File: src/rtl/fastram_ctrl_if.sv
`default_nettype none
// ============================================================================
//  Module      : fastram_ctrl_if
//  Description : 68000-side bus bundle for the Zorro II fast-RAM controller.
//                master = CPU/bus side, slave = RAM controller side.
//  Revision    : 1.0 - initial release
// ============================================================================
interface fastram_ctrl_if #(
  parameter int BANKS = 2
);
  logic [2:0]       A;
  logic [2:0]       BASE_RAM;
  logic             RAM_CONFIGURED_n;
  logic [BANKS-1:0] BANK_EN;
  logic             RW_n;
  logic             UDS_n;
  logic             LDS_n;
  logic             AS_n;
  logic             DS_n;
  logic             AS_CPU_n;
  logic             BG_68SEC000_n;
  logic [BANKS-1:0] OE_n;
  logic [BANKS-1:0] WE_ODD_n;
  logic [BANKS-1:0] WE_EVEN_n;
  logic             RAM_ACCESS;
  logic             DTACK_n;

  modport master (
    output A, BASE_RAM, RAM_CONFIGURED_n, BANK_EN, RW_n, UDS_n, LDS_n,
           AS_n, DS_n, AS_CPU_n, BG_68SEC000_n,
    input  OE_n, WE_ODD_n, WE_EVEN_n, RAM_ACCESS, DTACK_n
  );

  modport slave (
    input  A, BASE_RAM, RAM_CONFIGURED_n, BANK_EN, RW_n, UDS_n, LDS_n,
           AS_n, DS_n, AS_CPU_n, BG_68SEC000_n,
    output OE_n, WE_ODD_n, WE_EVEN_n, RAM_ACCESS, DTACK_n
  );
endinterface
`default_nettype wire

File: src/rtl/fastram_ctrl.sv
`default_nettype none
// ============================================================================
//  Module      : fastram_ctrl
//  Description : Zorro II fast-RAM controller. Decodes up to four 4MB banks
//                behind the autoconfig base, generates per-bank OE/WE strobes
//                and a DTACK handshake with programmable wait states.
//  Revision    : 1.0 - initial release
// ============================================================================
module fastram_ctrl #(
  parameter int BANKS       = 2,
  parameter int WAIT_STATES = 0
) (
  input  logic          CLKCPU,
  input  logic          RESET_n,
  fastram_ctrl_if.slave bus
);

  // Counter preload; the WAIT state is entered only when WAIT_STATES > 0.
  localparam logic [3:0] C_WAIT_LOAD = (WAIT_STATES > 0) ? 4'(WAIT_STATES - 1) : 4'd0;

  typedef enum logic [1:0] {
    ST_IDLE = 2'd0,
    ST_WAIT = 2'd1,
    ST_ACK  = 2'd2
  } state_t;

  state_t           state_q;
  logic [3:0]       cnt_q;
  logic [BANKS-1:0] w_hit;
  logic [BANKS-1:0] w_oe_n;
  logic [BANKS-1:0] w_we_odd_n;
  logic [BANKS-1:0] w_we_even_n;
  logic             w_ram_access;

  // Each bank owns two consecutive 2MB slots above the base, wrapping at 8.
  for (genvar k = 0; k < BANKS; k++) begin : g_bank
    logic [2:0] w_slot_lo;
    logic [2:0] w_slot_hi;

    assign w_slot_lo = bus.BASE_RAM + 3'(2 * k);
    assign w_slot_hi = bus.BASE_RAM + 3'(2 * k + 1);

    assign w_hit[k] = !bus.AS_n && !bus.RAM_CONFIGURED_n && bus.BANK_EN[k] &&
                      ((bus.A == w_slot_lo) || (bus.A == w_slot_hi));

    // Strobes are gated by reset so the RAM is never driven during reset.
    assign w_oe_n[k]      = !(RESET_n && w_hit[k] &&  bus.RW_n && !bus.DS_n);
    assign w_we_odd_n[k]  = !(RESET_n && w_hit[k] && !bus.RW_n && !bus.LDS_n);
    assign w_we_even_n[k] = !(RESET_n && w_hit[k] && !bus.RW_n && !bus.UDS_n);
  end

  assign w_ram_access   = RESET_n && (|w_hit);
  assign bus.RAM_ACCESS = w_ram_access;
  assign bus.OE_n       = w_oe_n;
  assign bus.WE_ODD_n   = w_we_odd_n;
  assign bus.WE_EVEN_n  = w_we_even_n;

  // DTACK follows AS_CPU_n combinationally so it drops without waiting an edge.
  assign bus.DTACK_n = !(RESET_n && (state_q == ST_ACK) && !bus.AS_CPU_n);

  // Handshake sequencer: qualify the cycle, burn wait states, hold acknowledge.
  always_ff @(posedge CLKCPU or negedge RESET_n) begin
    if (!RESET_n) begin
      state_q <= ST_IDLE;
      cnt_q   <= 4'd0;
    end else begin
      case (state_q)
        ST_IDLE: begin
          if (!bus.AS_CPU_n && w_ram_access && bus.BG_68SEC000_n) begin
            if (WAIT_STATES == 0) begin
              state_q <= ST_ACK;
            end else begin
              state_q <= ST_WAIT;
              cnt_q   <= C_WAIT_LOAD;
            end
          end
        end
        ST_WAIT: begin
          if (bus.AS_CPU_n) begin
            // Cycle aborted by the CPU before we acknowledged it.
            state_q <= ST_IDLE;
            cnt_q   <= 4'd0;
          end else if (bus.BG_68SEC000_n) begin
            if (cnt_q == 4'd0) begin
              state_q <= ST_ACK;
            end else begin
              cnt_q <= cnt_q - 4'd1;
            end
          end
        end
        ST_ACK: begin
          if (bus.AS_CPU_n) begin
            state_q <= ST_IDLE;
          end
        end
        default: begin
          state_q <= ST_IDLE;
          cnt_q   <= 4'd0;
        end
      endcase
    end
  end

endmodule
`default_nettype wire
File: src/flat_wrapper.sv
// flat-port wrapper written by rule: the top's interface ports become plain ports
module fastram_ctrl_flat 
#(
  parameter int BANKS       = 2,
  parameter int WAIT_STATES = 0
)
  (CLKCPU, RESET_n, bus_A, bus_BASE_RAM, bus_RAM_CONFIGURED_n, bus_BANK_EN, bus_RW_n, bus_UDS_n, bus_LDS_n, bus_AS_n, bus_DS_n, bus_AS_CPU_n, bus_BG_68SEC000_n, bus_OE_n, bus_WE_ODD_n, bus_WE_EVEN_n, bus_RAM_ACCESS, bus_DTACK_n);
  fastram_ctrl_if #(.BANKS(BANKS)) bus_i ();
  input  logic CLKCPU;
  input  logic RESET_n;
  input wire logic [$bits(bus_i.A)-1:0] bus_A;
  input wire logic [$bits(bus_i.BASE_RAM)-1:0] bus_BASE_RAM;
  input wire logic [$bits(bus_i.RAM_CONFIGURED_n)-1:0] bus_RAM_CONFIGURED_n;
  input wire logic [$bits(bus_i.BANK_EN)-1:0] bus_BANK_EN;
  input wire logic [$bits(bus_i.RW_n)-1:0] bus_RW_n;
  input wire logic [$bits(bus_i.UDS_n)-1:0] bus_UDS_n;
  input wire logic [$bits(bus_i.LDS_n)-1:0] bus_LDS_n;
  input wire logic [$bits(bus_i.AS_n)-1:0] bus_AS_n;
  input wire logic [$bits(bus_i.DS_n)-1:0] bus_DS_n;
  input wire logic [$bits(bus_i.AS_CPU_n)-1:0] bus_AS_CPU_n;
  input wire logic [$bits(bus_i.BG_68SEC000_n)-1:0] bus_BG_68SEC000_n;
  output wire logic [$bits(bus_i.OE_n)-1:0] bus_OE_n;
  output wire logic [$bits(bus_i.WE_ODD_n)-1:0] bus_WE_ODD_n;
  output wire logic [$bits(bus_i.WE_EVEN_n)-1:0] bus_WE_EVEN_n;
  output wire logic [$bits(bus_i.RAM_ACCESS)-1:0] bus_RAM_ACCESS;
  output wire logic [$bits(bus_i.DTACK_n)-1:0] bus_DTACK_n;
  assign bus_i.A = bus_A;
  assign bus_i.BASE_RAM = bus_BASE_RAM;
  assign bus_i.RAM_CONFIGURED_n = bus_RAM_CONFIGURED_n;
  assign bus_i.BANK_EN = bus_BANK_EN;
  assign bus_i.RW_n = bus_RW_n;
  assign bus_i.UDS_n = bus_UDS_n;
  assign bus_i.LDS_n = bus_LDS_n;
  assign bus_i.AS_n = bus_AS_n;
  assign bus_i.DS_n = bus_DS_n;
  assign bus_i.AS_CPU_n = bus_AS_CPU_n;
  assign bus_i.BG_68SEC000_n = bus_BG_68SEC000_n;
  assign bus_OE_n = bus_i.OE_n;
  assign bus_WE_ODD_n = bus_i.WE_ODD_n;
  assign bus_WE_EVEN_n = bus_i.WE_EVEN_n;
  assign bus_RAM_ACCESS = bus_i.RAM_ACCESS;
  assign bus_DTACK_n = bus_i.DTACK_n;
  fastram_ctrl #(.BANKS(BANKS), .WAIT_STATES(WAIT_STATES)) u_core (.CLKCPU(CLKCPU), .RESET_n(RESET_n), .bus(bus_i));
endmodule
File: config.mk
export PLATFORM = ihp-sg13g2
export DESIGN_NAME = fastram_ctrl_flat
export DESIGN_NICKNAME = d
export VERILOG_FILES = /design/src/rtl/fastram_ctrl_if.sv /design/src/rtl/fastram_ctrl.sv /design/src/flat_wrapper.sv
export SDC_FILE = /design/constraint.sdc
export NUM_CORES = 1
export LEC_CHECK = 0
export BUFFER_PORTS_ARGS = -buffer_cell sg13g2_buf_2
export CORE_AREA = 20 20 83 86
export CTS_CLUSTER_DIAMETER = 30
export CTS_CLUSTER_SIZE = 4
export DETAILED_ROUTE_END_ITERATION = 6
export DIE_AREA = 0 0 103 106
export GPL_TIMING_DRIVEN = 0
export SYNTH_ARGS = -nofsm -noshare
export SYNTH_HDL_FRONTEND = slang
export SYNTH_SLANG_ARGS = --single-unit
File: constraint.sdc
create_clock -name CLKCPU -period 1.2 [get_ports CLKCPU]
set_input_delay 0.18 -clock CLKCPU [delete_from_list [all_inputs] [get_ports CLKCPU]]
set_output_delay 0.18 -clock CLKCPU [all_outputs]
set_load 0.01 [all_outputs]
==> summary.md, run 1 <==
| Metric | Value |
|---|---|
| Worst Setup Start Kind | input pin |
| Rows | 16 |
| Fin nets | 93 |
| Final Hold Viols | 0 |
| DP HPWL | 1.371 mm |
| # setup viols final | 4 |
| Layout fillers | 288 |
| GR Util All Layers | 1.927% |
| Diodes inserted | 0 |
| CP required | 1.02 ns |
| Leakage | 0.1893 uW |
| Number of hold buffers added after CTS | 0 |
| Synth top area share | 12.61% |
| Die area | 10920 sq um |
| Worst slew margin | 89.20% |
| Die height | 106 microns |
| Metal3 Usage GRT | 3.785% |
| Final ANT Viol Nets | 0 |
| Worst-skew pair later-pin latency | 0 ns |
| WP buf/inv | 3 |
| Routing usage on Metal4 | 0% |
| Top_reg_cell synth | dfrbpq_1 |
| Vias post-DR | 405 |
| Synth-to-layout area growth | 90.09% |
| Synth Area per Inst | 10.33 sq um |
| Max FFs per register | 1 |
| Critical path capture point type | output port |
| Max frequency | 0.8214 GHz |
| Leading power group | combinational cells |
| Die X | 103 microns |
| Vias per cell | 5.548 |
| Max-fanout violation count | 0 |
| Crit path DAT | 1.04 ns |
| Tcrit/Tclk final | 101.4% |
| First-pass GRT wire length | 2.412 mm |
| Net Sw Power | 29.63 uW |
| Worst reg2reg setup slack | 0.80 ns |
| DRC | 0 |
| Port Buffers | 25 |
| Share of cells above drive strength 1 | 43.84% |
| Sequential power | 46.3 uW |
| TNS Setup | -0.04152 ns |
| CP max FO | 5 |
| Largest net degree at the start of global routing | 7 |
| Post-synth top area cell | nand2_1 |
| I/O Pins | 26 |
| Status | finished, violations left |
| Post-layout util | 20.29% |
| Initial antenna violation count | 0 |
| Fin worst setup slack | -0.01738 ns |
| Most flops, register | u_core.state_q |
| Synthesized net count | 57 |
| Pint | 88.29 uW |
| 1st-iter DRT viols | 45 |
| RSZ-0062 raised after global routing | true |
| GRT Metal2 Usage | 3.908% |
| Routed WL | 1.723 mm |
| Initial Util | 10.67% |
| Sw Share | 25.08% |
| Tap cells | 0 |
| Count of pins over their slew limit | 0 |
| Most frequent cell after synthesis | nand2_1 |
| Crit path kind | in2out |
| Failing checks | negative setup slack |
| Wire per inst | 23.60 microns |
| Vias in the first global route | 388 |
| GRT overflow | 0 |
| CP max stage cell | or4_1 |
| Combinational power share | 60.6% |
| Sequential power share | 39.2% |
| Synth top area cells | nand2_1 13%, dfrbpq_1 12%, nand3_1 11% |
| Hold WC Path Type | reg2reg |
| Pre-antenna DRT Iters | 4 |
| Synth warnings | 1 |
| Most frequent cells after synthesis | 7 x nand2_1, 5 x nand3_1, 5 x nor2b_1 |
| Pre-CTS WS | -0.1098 ns |
| Core ar. | 3774 sq um |
| Gate count of the mapped netlist | 39 |
| Worst-path cell chain | buf_2 -> nand2b_1 -> or4_1 -> nand4_1 -> and3_2 -> buf_2 -> nand2_2 -> buf_2 |
| Clock transition at path regs | 0 ns |
| Post-synthesis sequential area ratio | 12.16% |
| Tmin final | 1.217 ns |
| Cell Area, Synth | 402.8 sq um |
| CP peak stage delay | 0.18 ns |
| Synthesis-stage register bit count | 1 |
| Maximum vdd drop | 0.0009787 V |
| Pwr Density | 154.3 nW/um^2 |
| GR peak layer | Metal2 |
| Gpl congestion | 0.5434 |
| CP top delay family | simple AND/OR/NAND/NOR gates |
| Max Cap Violations | 0 |
| Biggest regs | u_core.state_q: 1 flops |
| Critical Path Most Common Cell | buf_2 |
| Worst Max-Slew Pin Slew | 0.2707 ns |
| Combinational power | 71.6 uW |
| Clk_skew | 0 ns |
| Yosys cell types | 17 |
-- per-layer routing --
| metal | part of all wire (%) | routed length [microns] |
|---|---|---|
| Metal5 | 0 | 0 |
| Metal3 | 57 | 986 |
| Metal2 | 41 | 711 |
| Metal4 | 1.5 | 25 |
-- stage by stage --
step                cells  hold slack (ns)  power (uW)  cell area, sq um
CTS                    70           0.3087       106.8             680.4
global route           73           0.3466       124.6             765.7
floorplan              39           0.2770       69.45             402.8
finish                 73           0.3129       118.1             765.7
global placement       64           0.3069       94.83             629.6
detailed placement     64           0.3076       97.69             629.6
-- power groups by stage --
stage	Sequential, uW	Combinational (uW)	Clock [uW]
2_1_floorplan	46.3	23.1	0
3_3_place_gp	46.3	48.5	0
3_5_place_dp	46.3	51.4	0
4_1_cts	46.3	60.4	0
5_1_grt	46.4	78.3	0
-- worst paths after layout --
path	end	from	cells after the start
worst max-delay path	bus_WE_EVEN_n[0]	bus_A[0]	8
worst min-delay path	u_core.state_q[1]	u_core.state_q[1]	2
worst max register to register	u_core.state_q[1]	u_core.state_q[1]	2
worst min register to register	u_core.state_q[1]	u_core.state_q[1]	2
max in group asynchronous	u_core.state_q[1]	RESET_n	1
min in group asynchronous	u_core.state_q[1]	RESET_n	1
-- tightest hold or removal path: stages, from the launching register on --
cell	delay, ns
dfrbpq_1	0.15
nand2b_1	0.05
nand3_1	0.07
-- repair_timing --
item,in CTS,in global routing
pin swaps,3,7
setup buffers,6,4
gates cloned,0,0
endpoints found under the setup margin,7,8
endpoints found under the hold margin,0,0
resized for setup,1,7
-- logic make-up (layout without fill, tap and decap cells) --
family | after synthesis | after routing | share of synthesized area, %
XOR/XNOR | 2 | 2 | 7.207
flip-flops | 1 | 1 | 12.16
AND/OR/NAND/NOR | 32 | 32 | 72.52
buffers and inverters | 2 | 36 | 2.703
AO/OA/AOI/OAI | 2 | 2 | 5.405
-- cell usage in the layout, fill, tap and decap left out --
| cell | n |
|---|---|
| nand3_1 | 5 |
| a21o_1 | 1 |
| nand2_2 | 3 |
| nor4_1 | 1 |
| nand2b_1 | 2 |
| or2_1 | 2 |
| buf_2 | 25 |
| nand2_1 | 4 |
| buf_8 | 1 |
| and3_2 | 1 |
| nand4_1 | 3 |
| dfrbpq_1 | 1 |
| or4_1 | 1 |
| buf_1 | 7 |
| nor2_1 | 3 |
| nor3_1 | 1 |
| buf_16 | 1 |
| a21oi_2 | 1 |
| nor2b_1 | 5 |
| xnor2_1 | 2 |
| inv_1 | 2 |
| nand3b_1 | 1 |
-- layout make-up --
type | count | area [sq um] | area share (%)
multi-input combinational | 36 | 359.3 | 46.92
timing repair buffer | 34 | 346.6 | 45.26
sequential | 1 | 48.99 | 6.398
inverter | 2 | 10.89 | 1.422
Note: power is estimated with default switching activity, not from simulation.
==> run 2: changes to the inputs <==
--- a/config.mk
+++ b/config.mk
@@ -5,13 +5,16 @@
 export SDC_FILE = /design/constraint.sdc
 export NUM_CORES = 1
 export LEC_CHECK = 0
+export ABC_AREA = 1
 export BUFFER_PORTS_ARGS = -buffer_cell sg13g2_buf_2
 export CORE_AREA = 20 20 83 86
+export CTS_BUF_LIST = sg13g2_buf_4
 export CTS_CLUSTER_DIAMETER = 30
 export CTS_CLUSTER_SIZE = 4
 export DETAILED_ROUTE_END_ITERATION = 6
 export DIE_AREA = 0 0 103 106
 export GPL_TIMING_DRIVEN = 0
+export SKIP_CTS_REPAIR_TIMING = 1
 export SYNTH_ARGS = -nofsm -noshare
 export SYNTH_HDL_FRONTEND = slang
 export SYNTH_SLANG_ARGS = --single-unit
==> run 2 against run 1 <==
Compared with the run above:
- the run now ends clean
- synthesized area increased by 20%
- global-route usage decreased by 0.12 points
- critical path depth increased by 2
- sequential share of layout area decreased by 0.10 points
- first-iteration DRC count decreased by 58%
- maximum frequency increased by 11%
- via count decreased by 9.9%
- routed wire length decreased by 12%
- critical endpoint is now bus_WE_ODD_n[1]
==> summary.md, run 2 <==
| Metric | Value |
|---|---|
| Status | complete, no violations |
| Cell Area, Synth | 482.6 sq um (+20%) |
| Pint | 90.28 uW (+2.2%) |
| GRT overflow | 0 (unchanged) |
| Combinational power share | 63.4% (+2.8 points) |
| Tmin final | 1.099 ns (-0.1188 ns) |
| Synthesis-stage register bit count | 1 (unchanged) |
| Rows | 16 (unchanged) |
| Gpl congestion | 0.5356 (-1.4%) |
| Most frequent cells in the layout | 23 x buf_2, 11 x nand2_1, 9 x inv_1, 4 x nand2_2, 4 x nand3b_1 |
| Crit path DAT | 0.92 ns (-0.12 ns) |
| Pre-antenna DRT Iters | 2 (-2) |
| Max-fanout violation count | 0 (unchanged) |
| Most frequent cells after synthesis | 13 x nand2_1, 9 x inv_1, 4 x nand3b_1, 4 x nor2_1 |
| Vias post-DR | 365 (-9.9%) |
| # setup viols final | 0 (-4) |
| Placed cell area | 709.4 sq um (+13%) |
| TNS Setup | 0 ns (+0.04152 ns) |
| Cell area after layout | 778.4 sq um (+1.7%) |
| Diodes inserted | 0 (unchanged) |
| Die height | 106 microns (unchanged) |
| 1st-iter DRT viols | 19 (-58%) |
| Most flops, register | u_core.state_q |
| Reg2Reg Depth | 2 (unchanged) |
| Worst Setup Start Kind | input pin |
| Clk_skew | 0 ns (unchanged) |
| Post-synthesis sequential area ratio | 10.15% (-2.0 points) |
| Maximum vdd drop | 0.0005325 V (-46%) |
| Tap cells | 0 (unchanged) |
| Worst reg2reg setup slack | 0.82 ns (+0.02 ns) |
| Most frequent cell after synthesis | nand2_1 |
| RSZ-0062 raised after global routing | false |
| Routed WL | 1.519 mm (-12%) |
| Worst R2R End | u_core.state_q[1] |
| Initial antenna violation count | 0 (unchanged) |
| Port Buffers | 25 (unchanged) |
| First-pass GRT wire length | 2.296 mm (-4.8%) |
| Gate count of the mapped netlist | 50 (+28%) |
| Crit path kind | in2out |
| Count of pins over their slew limit | 0 (unchanged) |
| Synthesized net count | 68 (+19%) |
| Leakage | 0.1864 uW (-1.6%) |
| Synth-to-layout area growth | 61.28% |
| Synth top area cells | nand2_1 20%, nand3b_1 11%, dfrbpq_1 10% |
| Max frequency | 0.9103 GHz (+11%) |
| Combinational power | 81.3 uW (+14%) |
| Sw Share | 29.43% (+4.3 points) |
| Yosys cell types | 14 (-3) |
| Vias in the first global route | 382 (-1.5%) |
| Worst-skew pair later-pin latency | 0 ns (unchanged) |
| CP max FO | 2 (-3) |
| Final Hold Viols | 0 (unchanged) |
| Vias per cell | 4.740 (-15%) |
| Synth Area per Inst | 9.653 sq um (-6.5%) |
| Largest net degree at the start of global routing | 7 (unchanged) |
| Worst Max-Slew Pin Slew | 0.1493 ns (-0.1214 ns) |
| DP HPWL | 1.405 mm (+2.5%) |
| Critical path capture point type | output port |
| Die X | 103 microns (unchanged) |
| CP endpoint | bus_WE_ODD_n[1] |
| Sequential power | 46.7 uW (+0.9%) |
| Synth warnings | 1 (unchanged) |
| CP required | 1.02 ns (about the same) |
| Critical R2R Launch | u_core.state_q[1] |
| Leading power group | combinational cells |
| Biggest regs | u_core.state_q: 1 flops |
| Max Cap Violations | 0 (unchanged) |
| GR Util All Layers | 1.811% (-0.12 points) |
| Hold WC Path Type | reg2reg |
| DRC | 0 (unchanged) |
| Tcrit/Tclk final | 91.54% (-9.9 points) |
| Pwr Density | 164.7 nW/um^2 (+6.8%) |
| Most common cell after layout, fill and taps aside | buf_2 |
| Fin nets | 97 (+4.3%) |
| Synth top area share | 19.55% (+6.9 points) |
| Clock transition at path regs | 0 ns (unchanged) |
| Share of cells above drive strength 1 | 42.86% (-0.98 points) |
| Worst setup path startpoint | bus_BASE_RAM[2] |
| Top_reg_cell synth | dfrbpq_1 |
| Initial Util | 12.79% (+2.1 points) |
| Max FFs per register | 1 (unchanged) |
| Die area | 10920 sq um (unchanged) |
| Final ANT Viol Nets | 0 (unchanged) |
| Wire per inst | 19.73 microns (-16%) |
| Core ar. | 3774 sq um (unchanged) |
| Post-synth top area cell | nand2_1 |
| Worst slew margin | 94.04% (+4.8 points) |
| I/O Pins | 26 (unchanged) |
| Sequential power share | 36.5% (-2.7 points) |
| Net Sw Power | 37.73 uW (+27%) |
## run 2: cell count changes in the layout (fill, tap and decap cells not counted), sizes merged, moves of 3 or more
cell    change
inv         +7
buf         -7
o21ai       +3
xor2        +3
nand3b      +3
nand2       +8
nand3       -3
## run 2: critical path, stage by stage
cell	delay (ns)
buf_2	0.07
xor2_1	0.11
buf_1	0.09
o21ai_1	0.04
nand3b_1	0.11
nand2_2	0.06
nand2_2	0.06
nor2_2	0.06
nand2_1	0.05
buf_2	0.09
## run 2: cell families (layout without fill, tap and decap cells)
family          after synthesis  count (layout)  share of synthesized area [%]
flops                         1               1                          10.15
compound gates                3               3                          5.639
xor+xnor                      6               6                          18.05
simple gates                 31              31                          56.02
buf+inv                       9              36                          10.15
## run 2: layout make-up
cell class,count,area [sq um]
Fill cell,297,2996
Timing Repair Buffer,27,270.3
Multi-Input combinational cell,40,410.1
Inverter,9,48.99
Sequential cell,1,48.99
## run 2: worst min-delay path by stage
| stage | startpoint | endpoint | slack (ns) | cells past startpoint |
|---|---|---|---|---|
| after detailed placement | u_core.state_q[1] | u_core.state_q[1] | 0.29 | 2 |
| after global placement | u_core.state_q[1] | u_core.state_q[1] | 0.28 | 2 |
| after floorplan | u_core.state_q[1] | u_core.state_q[1] | 0.27 | 2 |
| after CTS | u_core.state_q[1] | u_core.state_q[1] | 0.29 | 2 |
| after global routing | u_core.state_q[1] | u_core.state_q[1] | 0.30 | 2 |
| final | u_core.state_q[1] | u_core.state_q[1] | 0.28 | 2 |
## run 2: per-stage QoR
step                instances  hold WS [ns]  worst slack, ns  total power, uW  util, %
global placement           75        0.2817          0.05653            114.7    18.80
floorplan                  50        0.2698           0.2985            84.96        -
global route               77        0.3004         0.003134            136.8    20.63
finish                     77        0.2850           0.1015            128.2    20.63
CTS                        75        0.2882          0.01581            117.5    18.80
detailed placement         75        0.2860          0.01757            117.3    18.80
## run 2: power by group through the flow
stage	logic, uW	registers, uW	clock network, uW
after global routing	90.0	46.8	0
after CTS	70.7	46.8	0
after detailed placement	70.5	46.7	0
after global placement	68.0	46.7	0
after floorplan	38.3	46.7	0
## run 2: routing by layer
metal / vias up / wire [microns] / share of wire (%) / global-route usage (%)
Metal2: 157 / 667 / 44 / 3.724
Metal5: - / 0 / 0 / 0
Metal4: 0 / 0 / 0 / 0
Metal1: 208 / - / - / -
Metal3: 0 / 852 / 56 / 3.522
